$ cat config.mk
export PLATFORM = ihp-sg13g2
export DESIGN_NAME = voice_mix_scheduler
export DESIGN_NICKNAME = d
export VERILOG_FILES = /design/src/rtl/voice_mix_scheduler.sv
export SDC_FILE = /design/constraint.sdc
export NUM_CORES = 1
export LEC_CHECK = 0
export ABC_AREA = 1
export ABC_CLOCK_PERIOD_IN_PS = 1850
export BUFFER_PORTS_ARGS = -buffer_cell sg13g2_buf_2
export CORE_UTILIZATION = 47
export DETAILED_ROUTE_END_ITERATION = 10
export GPL_TIMING_DRIVEN = 0
export PLACE_DENSITY_LB_ADDON = 0.2
export SKIP_CTS_REPAIR_TIMING = 1
export SYNTH_ARGS = -nofsm -noshare
export SYNTH_HDL_FRONTEND = slang
export SYNTH_SLANG_ARGS = --single-unit
$ cat constraint.sdc
create_clock -name clk -period 1.85 [get_ports clk]
set_input_delay 0.37 -clock clk [delete_from_list [all_inputs] [get_ports clk]]
set_output_delay 0.37 -clock clk [all_outputs]
set_load 0.05 [all_outputs]
$ cat src/rtl/voice_mix_scheduler.sv
// Shares one phase-step/sine lookup datapath across NUM_VOICES chord voices per sample request,
// accumulating the returned samples into one scaled, saturated 16-bit mixed sample.
module voice_mix_scheduler #(
   parameter int NUM_VOICES = 4,
   parameter int VIDX_W     = 2,
   parameter int MIX_SHIFT  = 2,
   parameter int TIMEOUT    = 15,
   parameter int TO_W       = 4
) (
   input  logic                     clk,
   input  logic                     reset,
   input  logic                     generate_next_sample,
   input  logic                     play_enable,
   input  logic [NUM_VOICES-1:0]    voice_active,
   output logic                     lookup_req,
   output logic [VIDX_W-1:0]        lookup_voice,
   input  logic                     lookup_valid,
   input  logic signed [15:0]       lookup_sample,
   output logic signed [15:0]       sample_out,
   output logic                     new_sample_ready,
   output logic                     overrun,
   output logic                     lookup_fault
);

   localparam int ACC_W = 16 + VIDX_W + 1;
   localparam logic signed [ACC_W-1:0] SAT_MAX = ACC_W'(32767);
   localparam logic signed [ACC_W-1:0] SAT_MIN = ACC_W'(-32768);
   localparam logic [VIDX_W-1:0]       LAST_IDX = VIDX_W'(NUM_VOICES - 1);
   localparam logic [TO_W-1:0]         TO_LAST  = TO_W'(TIMEOUT - 1);

   typedef enum logic [2:0] {
      IDLE  = 3'd0,
      SCAN  = 3'd1,
      ISSUE = 3'd2,
      WAIT  = 3'd3,
      DONE  = 3'd4
   } state_t;

   state_t                   state_r, state_s;
   logic [VIDX_W-1:0]        idx_r, idx_s;
   logic signed [ACC_W-1:0]  acc_r, acc_s;
   logic [TO_W-1:0]          to_cnt_r, to_cnt_s;
   logic                     lookup_req_r, lookup_req_s;
   logic [VIDX_W-1:0]        lookup_voice_r, lookup_voice_s;
   logic signed [15:0]       sample_out_r, sample_out_s;
   logic                     new_sample_ready_r, new_sample_ready_s;
   logic                     overrun_r, overrun_s;
   logic                     lookup_fault_r, lookup_fault_s;
   logic                     voice_live_s;
   logic                     last_voice_s;
   logic signed [ACC_W-1:0]  acc_shifted_s;
   logic signed [ACC_W-1:0]  sample_ext_s;

   function automatic logic signed [15:0] sat16(input logic signed [ACC_W-1:0] v);
      if (v > SAT_MAX) begin
         return 16'sh7FFF;
      end else if (v < SAT_MIN) begin
         return 16'sh8000;
      end else begin
         return v[15:0];
      end
   endfunction

   assign voice_live_s  = voice_active[idx_r] & play_enable;
   assign last_voice_s  = (idx_r == LAST_IDX);
   assign acc_shifted_s = acc_r >>> MIX_SHIFT;
   assign sample_ext_s  = {{(ACC_W-16){lookup_sample[15]}}, lookup_sample};

   // Next-state and next-output logic; outputs are computed one cycle ahead and registered.
   always_comb begin
      state_s            = state_r;
      idx_s              = idx_r;
      acc_s              = acc_r;
      to_cnt_s           = to_cnt_r;
      lookup_req_s       = 1'b0;
      lookup_voice_s     = lookup_voice_r;
      sample_out_s       = sample_out_r;
      new_sample_ready_s = 1'b0;
      overrun_s          = overrun_r | (generate_next_sample & (state_r != IDLE));
      lookup_fault_s     = lookup_fault_r;
      case (state_r)
         IDLE: begin
            if (generate_next_sample) begin
               acc_s   = '0;
               idx_s   = '0;
               state_s = SCAN;
            end else begin
               state_s = IDLE;
            end
         end
         SCAN: begin
            if (voice_live_s) begin
               lookup_req_s   = 1'b1;
               lookup_voice_s = idx_r;
               state_s        = ISSUE;
            end else if (last_voice_s) begin
               state_s = DONE;
            end else begin
               idx_s   = idx_r + VIDX_W'(1);
               state_s = SCAN;
            end
         end
         ISSUE: begin
            to_cnt_s = '0;
            state_s  = WAIT;
         end
         WAIT: begin
            // A result landing on the final timeout cycle still counts as a valid answer.
            if (lookup_valid || (to_cnt_r == TO_LAST)) begin
               if (lookup_valid) begin
                  acc_s = acc_r + sample_ext_s;
               end else begin
                  lookup_fault_s = 1'b1;
               end
               if (last_voice_s) begin
                  state_s = DONE;
               end else begin
                  idx_s   = idx_r + VIDX_W'(1);
                  state_s = SCAN;
               end
            end else begin
               to_cnt_s = to_cnt_r + TO_W'(1);
               state_s  = WAIT;
            end
         end
         DONE: begin
            sample_out_s       = sat16(acc_shifted_s);
            new_sample_ready_s = 1'b1;
            state_s            = IDLE;
         end
         default: begin
            state_s = IDLE;
         end
      endcase
   end

   // State and output registers.
   always_ff @(posedge clk or posedge reset) begin
      if (reset) begin
         state_r            <= IDLE;
         idx_r              <= '0;
         acc_r              <= '0;
         to_cnt_r           <= '0;
         lookup_req_r       <= 1'b0;
         lookup_voice_r     <= '0;
         sample_out_r       <= 16'sd0;
         new_sample_ready_r <= 1'b0;
         overrun_r          <= 1'b0;
         lookup_fault_r     <= 1'b0;
      end else begin
         state_r            <= state_s;
         idx_r              <= idx_s;
         acc_r              <= acc_s;
         to_cnt_r           <= to_cnt_s;
         lookup_req_r       <= lookup_req_s;
         lookup_voice_r     <= lookup_voice_s;
         sample_out_r       <= sample_out_s;
         new_sample_ready_r <= new_sample_ready_s;
         overrun_r          <= overrun_s;
         lookup_fault_r     <= lookup_fault_s;
      end
   end

   assign lookup_req       = lookup_req_r;
   assign lookup_voice     = lookup_voice_r;
   assign sample_out       = sample_out_r;
   assign new_sample_ready = new_sample_ready_r;
   assign overrun          = overrun_r;
   assign lookup_fault     = lookup_fault_r;

endmodule

==> results of run 1 <==
## state kept, by name (all words and copies together) (netlist names)
name,count
overrun,1
lookup_req,1
acc_r,19
new_sample_ready,1
to_cnt_r,4
idx_r,2
lookup_voice,2
sample_out,16
lookup_fault,1
state_r,3
## metrics by stage
| step | setup TNS [ns] | instances | util (%) | area [um^2] |
|---|---|---|---|---|
| 2_1_floorplan | 0 | 377 | - | 5110 |
| 3_3_place_gp | -1.37 | 423 | 52.2 | 5520 |
| 3_5_place_dp | -1.26 | 437 | 53.2 | 5630 |
| 4_1_cts | -0.221 | 452 | 54.7 | 5790 |
| 5_1_grt | -0.778 | 472 | 56.2 | 5950 |
| 6_report | -0.127 | 472 | 56.2 | 5950 |
## how the worst min path moves through the flow
stage	depth (start not counted)	startpoint	endpoint	slack, ns
after floorplan	2	acc_r[0]	acc_r[0]	0.27
after global placement	1	overrun	overrun	0.27
after detailed placement	1	overrun	overrun	0.28
after CTS	1	overrun	overrun	0.29
after global routing	1	lookup_fault	lookup_fault	0.31
final	1	overrun	overrun	0.29
## cell usage after synthesis
master and instances:
inv_1 63, a22oi_1 1, a21o_1 1, and2_1 2
nand3_1 21, nor2_1 31, nor2_2 1, nand2_2 16
nor2b_2 1, nand3b_1 6, xnor2_1 2, nand2b_1 12
o21ai_1 55, nand2b_2 5, buf_1 5, dfrbpq_1 50
xor2_1 2, nand2_1 69, nor3_1 9, nor2b_1 4
inv_2 1, nand4_1 1, a21oi_1 19
## cells by family (layout without fill, tap and decap cells)
logic type | Yosys count | after routing | synth area share, %
flip-flops | 50 | 50 | 48.0
buffers and inverters | 69 | 164 | 7.57
AND/OR/NAND/NOR | 178 | 178 | 29.7
XOR/XNOR | 4 | 4 | 1.14
AO/OA/AOI/OAI | 76 | 76 | 13.6
## metal layers
metal	track usage, %	up-vias	part of all wire (%)	wire, um
Metal1	-	1422	-	-
Metal2	15.2	1092	50	4540
Metal3	11.0	54	47	4230
Metal4	0.0724	2	2.8	251
Metal5	0	-	0.089	8
## power groups by stage
| stage | sequential [W] | combinational [W] | clock [W] |
|---|---|---|---|
| final | 0.00219 | 0.00149 | 0.000427 |
| after global routing | 0.00222 | 0.00166 | 0.000483 |
| after CTS | 0.00219 | 0.00144 | 0.000447 |
| after detailed placement | 0.00221 | 0.00143 | 0 |
| after global placement | 0.00220 | 0.00138 | 0 |
| after floorplan | 0.00238 | 0.000876 | 0 |
## worst max-delay path, stage by stage
cell and delay [ns]:
buf_2 0.06, nand2_2 0.07, o21ai_1 0.15, nand2_2 0.10, nand3_1 0.06, nand3_1 0.13
nand2_1 0.08, nand2b_2 0.06, nand2b_2 0.04, nand3_1 0.11, nand2_2 0.06, nand3_1 0.11
nand2_2 0.07, nand3_1 0.12, nand2_2 0.08, nand3_1 0.10, nand2_2 0.06, nand2_2 0.06
nand2_2 0.04, nand2b_2 0.04, nand3_1 0.04, nand2_1 0.04
## final cells by class
| type | count | area share (%) |
|---|---|---|
| Sequential cell | 50 | 41.2 |
| Multi-Input combinational cell | 258 | 38.4 |
| Timing Repair Buffer | 80 | 11.2 |
| Inverter | 64 | 5.88 |
| Clock buffer | 9 | 2.20 |
| Buffer | 5 | 0.610 |
| Clock inverter | 6 | 0.549 |
==> out/summary.txt, run 1 <==
R2R Path End: acc_r[17]
Vias in the first global route: 2468
Slew HR: 84.8%
Worst-path fanout max: 4
Cells after Synth: 377
Fin Hold WS: 0.287 ns
CP required: 1.97 ns
DRC viols: 0
#FFs+latches synth: 50
Congestion Overflow GR: 0
CP Launch Point: lookup_sample[0]
Initial DRT Pass Iterations: 4
Top achievable clock speed: 0.522 GHz
Yosys warning count: 1
Peak supply drop: 7.34 mV
Post-synth top area share: 48.0%
Row cnt: 27
Minimum clock period: 1.92 ns
CTS Buf Count: 9
Die W: 139 um
Setup ws final: -0.0664 ns
Most frequent cells in the layout: inv_1, nand2_1, o21ai_1, dfrbpq_1, buf_2
Inserted tap cell count: 0
Final period util: 104%
Total chip power: 0.00410 W
Multi-input logic area: 2280 um^2
Max cap viols: 0
Largest area contributor in the netlist: dfrbpq_1
# port buffers: 46
Comb pwr share: 36.3%
Status: finished with violations
Core area: 10600 um^2
Max Slew Vio Count: 0
H-Tree Depth: 3
Nets: 493
First-pass GRT wire length: 14.3 mm
Commonest non-fill, non-tap cell in the layout: inv_1
Switching pwr: 0.00136 W
Clk Latency, worst-skew pair: 0.24 ns
Post-synthesis sequential area ratio: 48.0%
Synth area leaders: dfrbpq_1, nand2_1, o21ai_1
Die area: 19400 um^2
Avg WL per Cell: 19.1 um
Violated checks: negative setup slack
Setup CP Type: in2reg
Sw frac: 33.2%
Hpwl dp: 7.02 mm
Placer Congestion: 0.470
Inserted Diodes: 0
Io pins: 47
Post-Syn Nets: 402
Via density: 5.44
Cell area after synthesis: 5110 um^2
Die height: 139 um
Fin. Hold Viols: 0
Post-synth cell types: 23
Clock sink total: 50
Reg area: 2450 um^2
Pre-CTS WS: -0.323 ns
Area Overhead vs Synth: 16.5%
Reg clk slew, reported paths: 0.05 ns
Int Pwr: 0.00274 W
Critical Path Sink Type: register
CP Launch Type: input pin
RSZ-0062 raised after global routing: yes
Clock share of power: 10.4%
Root Driver: buf_4
Setup skew after layout: 0.00728 ns
Final Setup Violations: 3
CTS max path bufs: 2
Drt initial violations: 150
R2R depth: 21
Max-fanout violation count: 0
CTS tree: built
Wirelength, routed: 9.03 mm
Initial antenna violation count: 0
FILL cells: 650
Share of cells above drive strength 1: 18.0%
PwrDens: 689 nW/um^2
Routed Antenna Nets: 0
Crit path to: acc_r[17]
Register-to-register setup slack: -0.06 ns
Critical path arrival: 2.04 ns
Sequential share of power: 53.3%
GRT Resource Usage Total: 6.45%
Lkg Pwr: 305 nW
Initial core utilization: 48.3%
Largest net degree at the start of global routing: 9
Critical R2R Launch: acc_r[0]
Slew @ Worst Pin: 0.381 ns
Hold Crit Class: reg2reg
Routed vias: 2570
Synthesized area per cell: 13.5 um^2
Power figures use the tool's default switching activity.
==> run 2, diff against run 1 <==
--- a/config.mk
+++ b/config.mk
@@ -6,7 +6,7 @@
 export NUM_CORES = 1
 export LEC_CHECK = 0
 export ABC_AREA = 1
-export ABC_CLOCK_PERIOD_IN_PS = 1850
+export ABC_CLOCK_PERIOD_IN_PS = 2000
 export BUFFER_PORTS_ARGS = -buffer_cell sg13g2_buf_2
 export CORE_UTILIZATION = 47
 export DETAILED_ROUTE_END_ITERATION = 10
==> constraint.sdc (replaced) <==
create_clock -name clk -period 2 [get_ports clk]
set_input_delay 0.4 -clock clk [delete_from_list [all_inputs] [get_ports clk]]
set_output_delay 0.4 -clock clk [all_outputs]
set_load 0.05 [all_outputs]
==> run 2 against run 1 <==
- the run now ends clean
- critical endpoint unchanged
- largest cell class unchanged
- hold slack about the same
- power down 7.5%
- global-route usage unchanged
- clock power down 7.5%
==> out/summary.txt, run 2 (same netlist as run 1, synthesis figures left out) <==
Max FFs per register: 19 (unchanged)
Max-fanout violation count: 0 (unchanged)
GRT Resource Usage Total: 6.45% (unchanged)
Clk Latency, worst-skew pair: 0.24 ns (about the same)
Vias in the first global route: 2468 (unchanged)
Final Setup Violations: 0 (-3)
Largest net degree at the start of global routing: 9 (unchanged)
Fin util: 56.4% (+0.12 points)
Setup CP Type: in2reg
CTS tree: built
Slew HR: 84.9% (+0.13 points)
Nets: 493 (unchanged)
Initial core utilization: 48.3% (unchanged)
Initial antenna violation count: 0 (unchanged)
Share of cells above drive strength 1: 17.8% (-0.21 points)
Hold Crit Class: reg2reg
Setup skew after layout: 0.00754 ns (+0.000259 ns)
Final period util: 96.7%
Die area: 19400 um^2 (unchanged)
Die height: 139 um (unchanged)
DRC viols: 0 (unchanged)
Hpwl dp: 7.02 mm (unchanged)
Reg clk slew, reported paths: 0.05 ns (about the same)
CTS Buf Count: 9 (unchanged)
Worst-path fanout max: 4 (unchanged)
Slew @ Worst Pin: 0.378 ns (-0.00325 ns)
Minimum clock period: 1.93 ns
Row cnt: 27 (unchanged)
First-pass GRT wire length: 14.3 mm (unchanged)
Lkg Pwr: 305 nW (about the same)
Setup TNS: 0 ns (+0.127 ns)
Wirelength, routed: 9.07 mm (+0.48%)
Largest reg by FF count: acc_r
Die W: 139 um (unchanged)
Core area: 10600 um^2 (unchanged)
# port buffers: 46 (unchanged)
Area Overhead vs Synth: 16.8%
H-Tree Depth: 3 (unchanged)
Avg WL per Cell: 19.2 um (+0.48%)
Drt initial violations: 137 (-8.7%)
Multi-input logic area: 2280 um^2 (unchanged)
Commonest non-fill, non-tap cell in the layout: inv_1
Peak supply drop: 6.81 mV (-7.1%)
Critical path arrival: 2.06 ns (+0.02 ns)
CP Launch Type: input pin
Inserted Diodes: 0 (unchanged)
RSZ-0062 raised after global routing: yes
Routed vias: 2537 (-1.3%)
Clock sink total: 50 (unchanged)
Most frequent cells in the layout: inv_1, nand2_1, o21ai_1, dfrbpq_1, buf_2
Placer Congestion: 0.470 (unchanged)
CTS max path bufs: 2 (unchanged)
Status: complete, no violations
Top achievable clock speed: 0.517 GHz
Reg area: 2450 um^2 (unchanged)
Root Driver: buf_4
Routed Antenna Nets: 0 (unchanged)
Final std cells w/o fill: 472 (unchanged)
Total chip power: 0.00379 W (-7.5%)
Placed Cells incl. Taps: 437 (unchanged)
Critical Path Sink Type: register
Io pins: 47 (unchanged)
Fin. Hold Viols: 0 (unchanged)
Initial DRT Pass Iterations: 4 (unchanged)
Inserted tap cell count: 0 (unchanged)
FILL cells: 648 (-0.31%)
Max Slew Vio Count: 0 (unchanged)
Via density: 5.38 (-1.3%)
CP required: 2.12 ns (+0.15 ns)
PwrDens: 636 nW/um^2 (-7.7%)
Max cap viols: 0 (unchanged)
Register-to-register setup slack: 0.09 ns (+0.15 ns)
Congestion Overflow GR: 0 (unchanged)
[run 2: cell types whose count changed in the layout (fill, tap and decap cells not counted)]
cell	previous run	this run
buf_2	47	45
buf_1	38	39
buf_8	0	1
[run 2: path summary, 6_finish.rpt]
kind,startpoint,to,depth (start not counted)
worst min register to register,overrun,overrun,1
worst min-delay path,overrun,overrun,1
min in group asynchronous,reset,sample_out[3],3
worst max register to register,acc_r[0],acc_r[17],21
worst max-delay path,lookup_sample[0],acc_r[17],22
max in group asynchronous,reset,sample_out[10],6
[run 2: layout make-up]
cell class	count	share of cell area, %
flip-flops and latches	50	41.1
clock buffers	9	2.19
multi-input cells	258	38.3
plain buffers	5	0.608
repair buffers	80	11.4
clock inverters	6	0.548
inverters	64	5.87
[run 2: power by group]
group	internal [W]	switching (W)	total (W)
clock network	0.000175	0.000220	0.000395
logic	0.000498	0.000876	0.00137
registers	0.00186	0.000164	0.00202
total	0.00253	0.00126	0.00379
[run 2: worst max-delay path, cell delays in order]
cell and delay (ns):
buf_8 0.05, nand2_2 0.07, o21ai_1 0.15, nand2_2 0.10
nand3_1 0.06, nand3_1 0.13, nand2_1 0.08, nand2b_2 0.06
nand2b_2 0.04, nand3_1 0.11, nand2_2 0.06, nand3_1 0.12
nand2_2 0.07, nand3_1 0.12, nand2_2 0.08, nand3_1 0.09
nand2_2 0.06, nand2_2 0.06, nand2_2 0.04, nand2b_2 0.04
nand3_1 0.04, nand2_1 0.04
[run 2: through the flow]
step	setup slack [ns]	instance area, um^2	hold WS, ns
floorplan	0.131	5110	0.271
global placement	-0.138	5520	0.274
CTS	0.0440	5790	0.293
detailed placement	-0.203	5630	0.279
global route	-0.0819	5960	0.309
finish	0.0666	5960	0.287
[run 2: metal layers]
layer	track usage, %	share of wire (%)	wire length [um]	up-vias
Metal5	0	0.088	8	-
Metal4	0.0724	2.1	194	2
Metal3	11.0	46	4200	40
Metal2	15.2	51	4670	1071
Metal1	-	-	-	1424
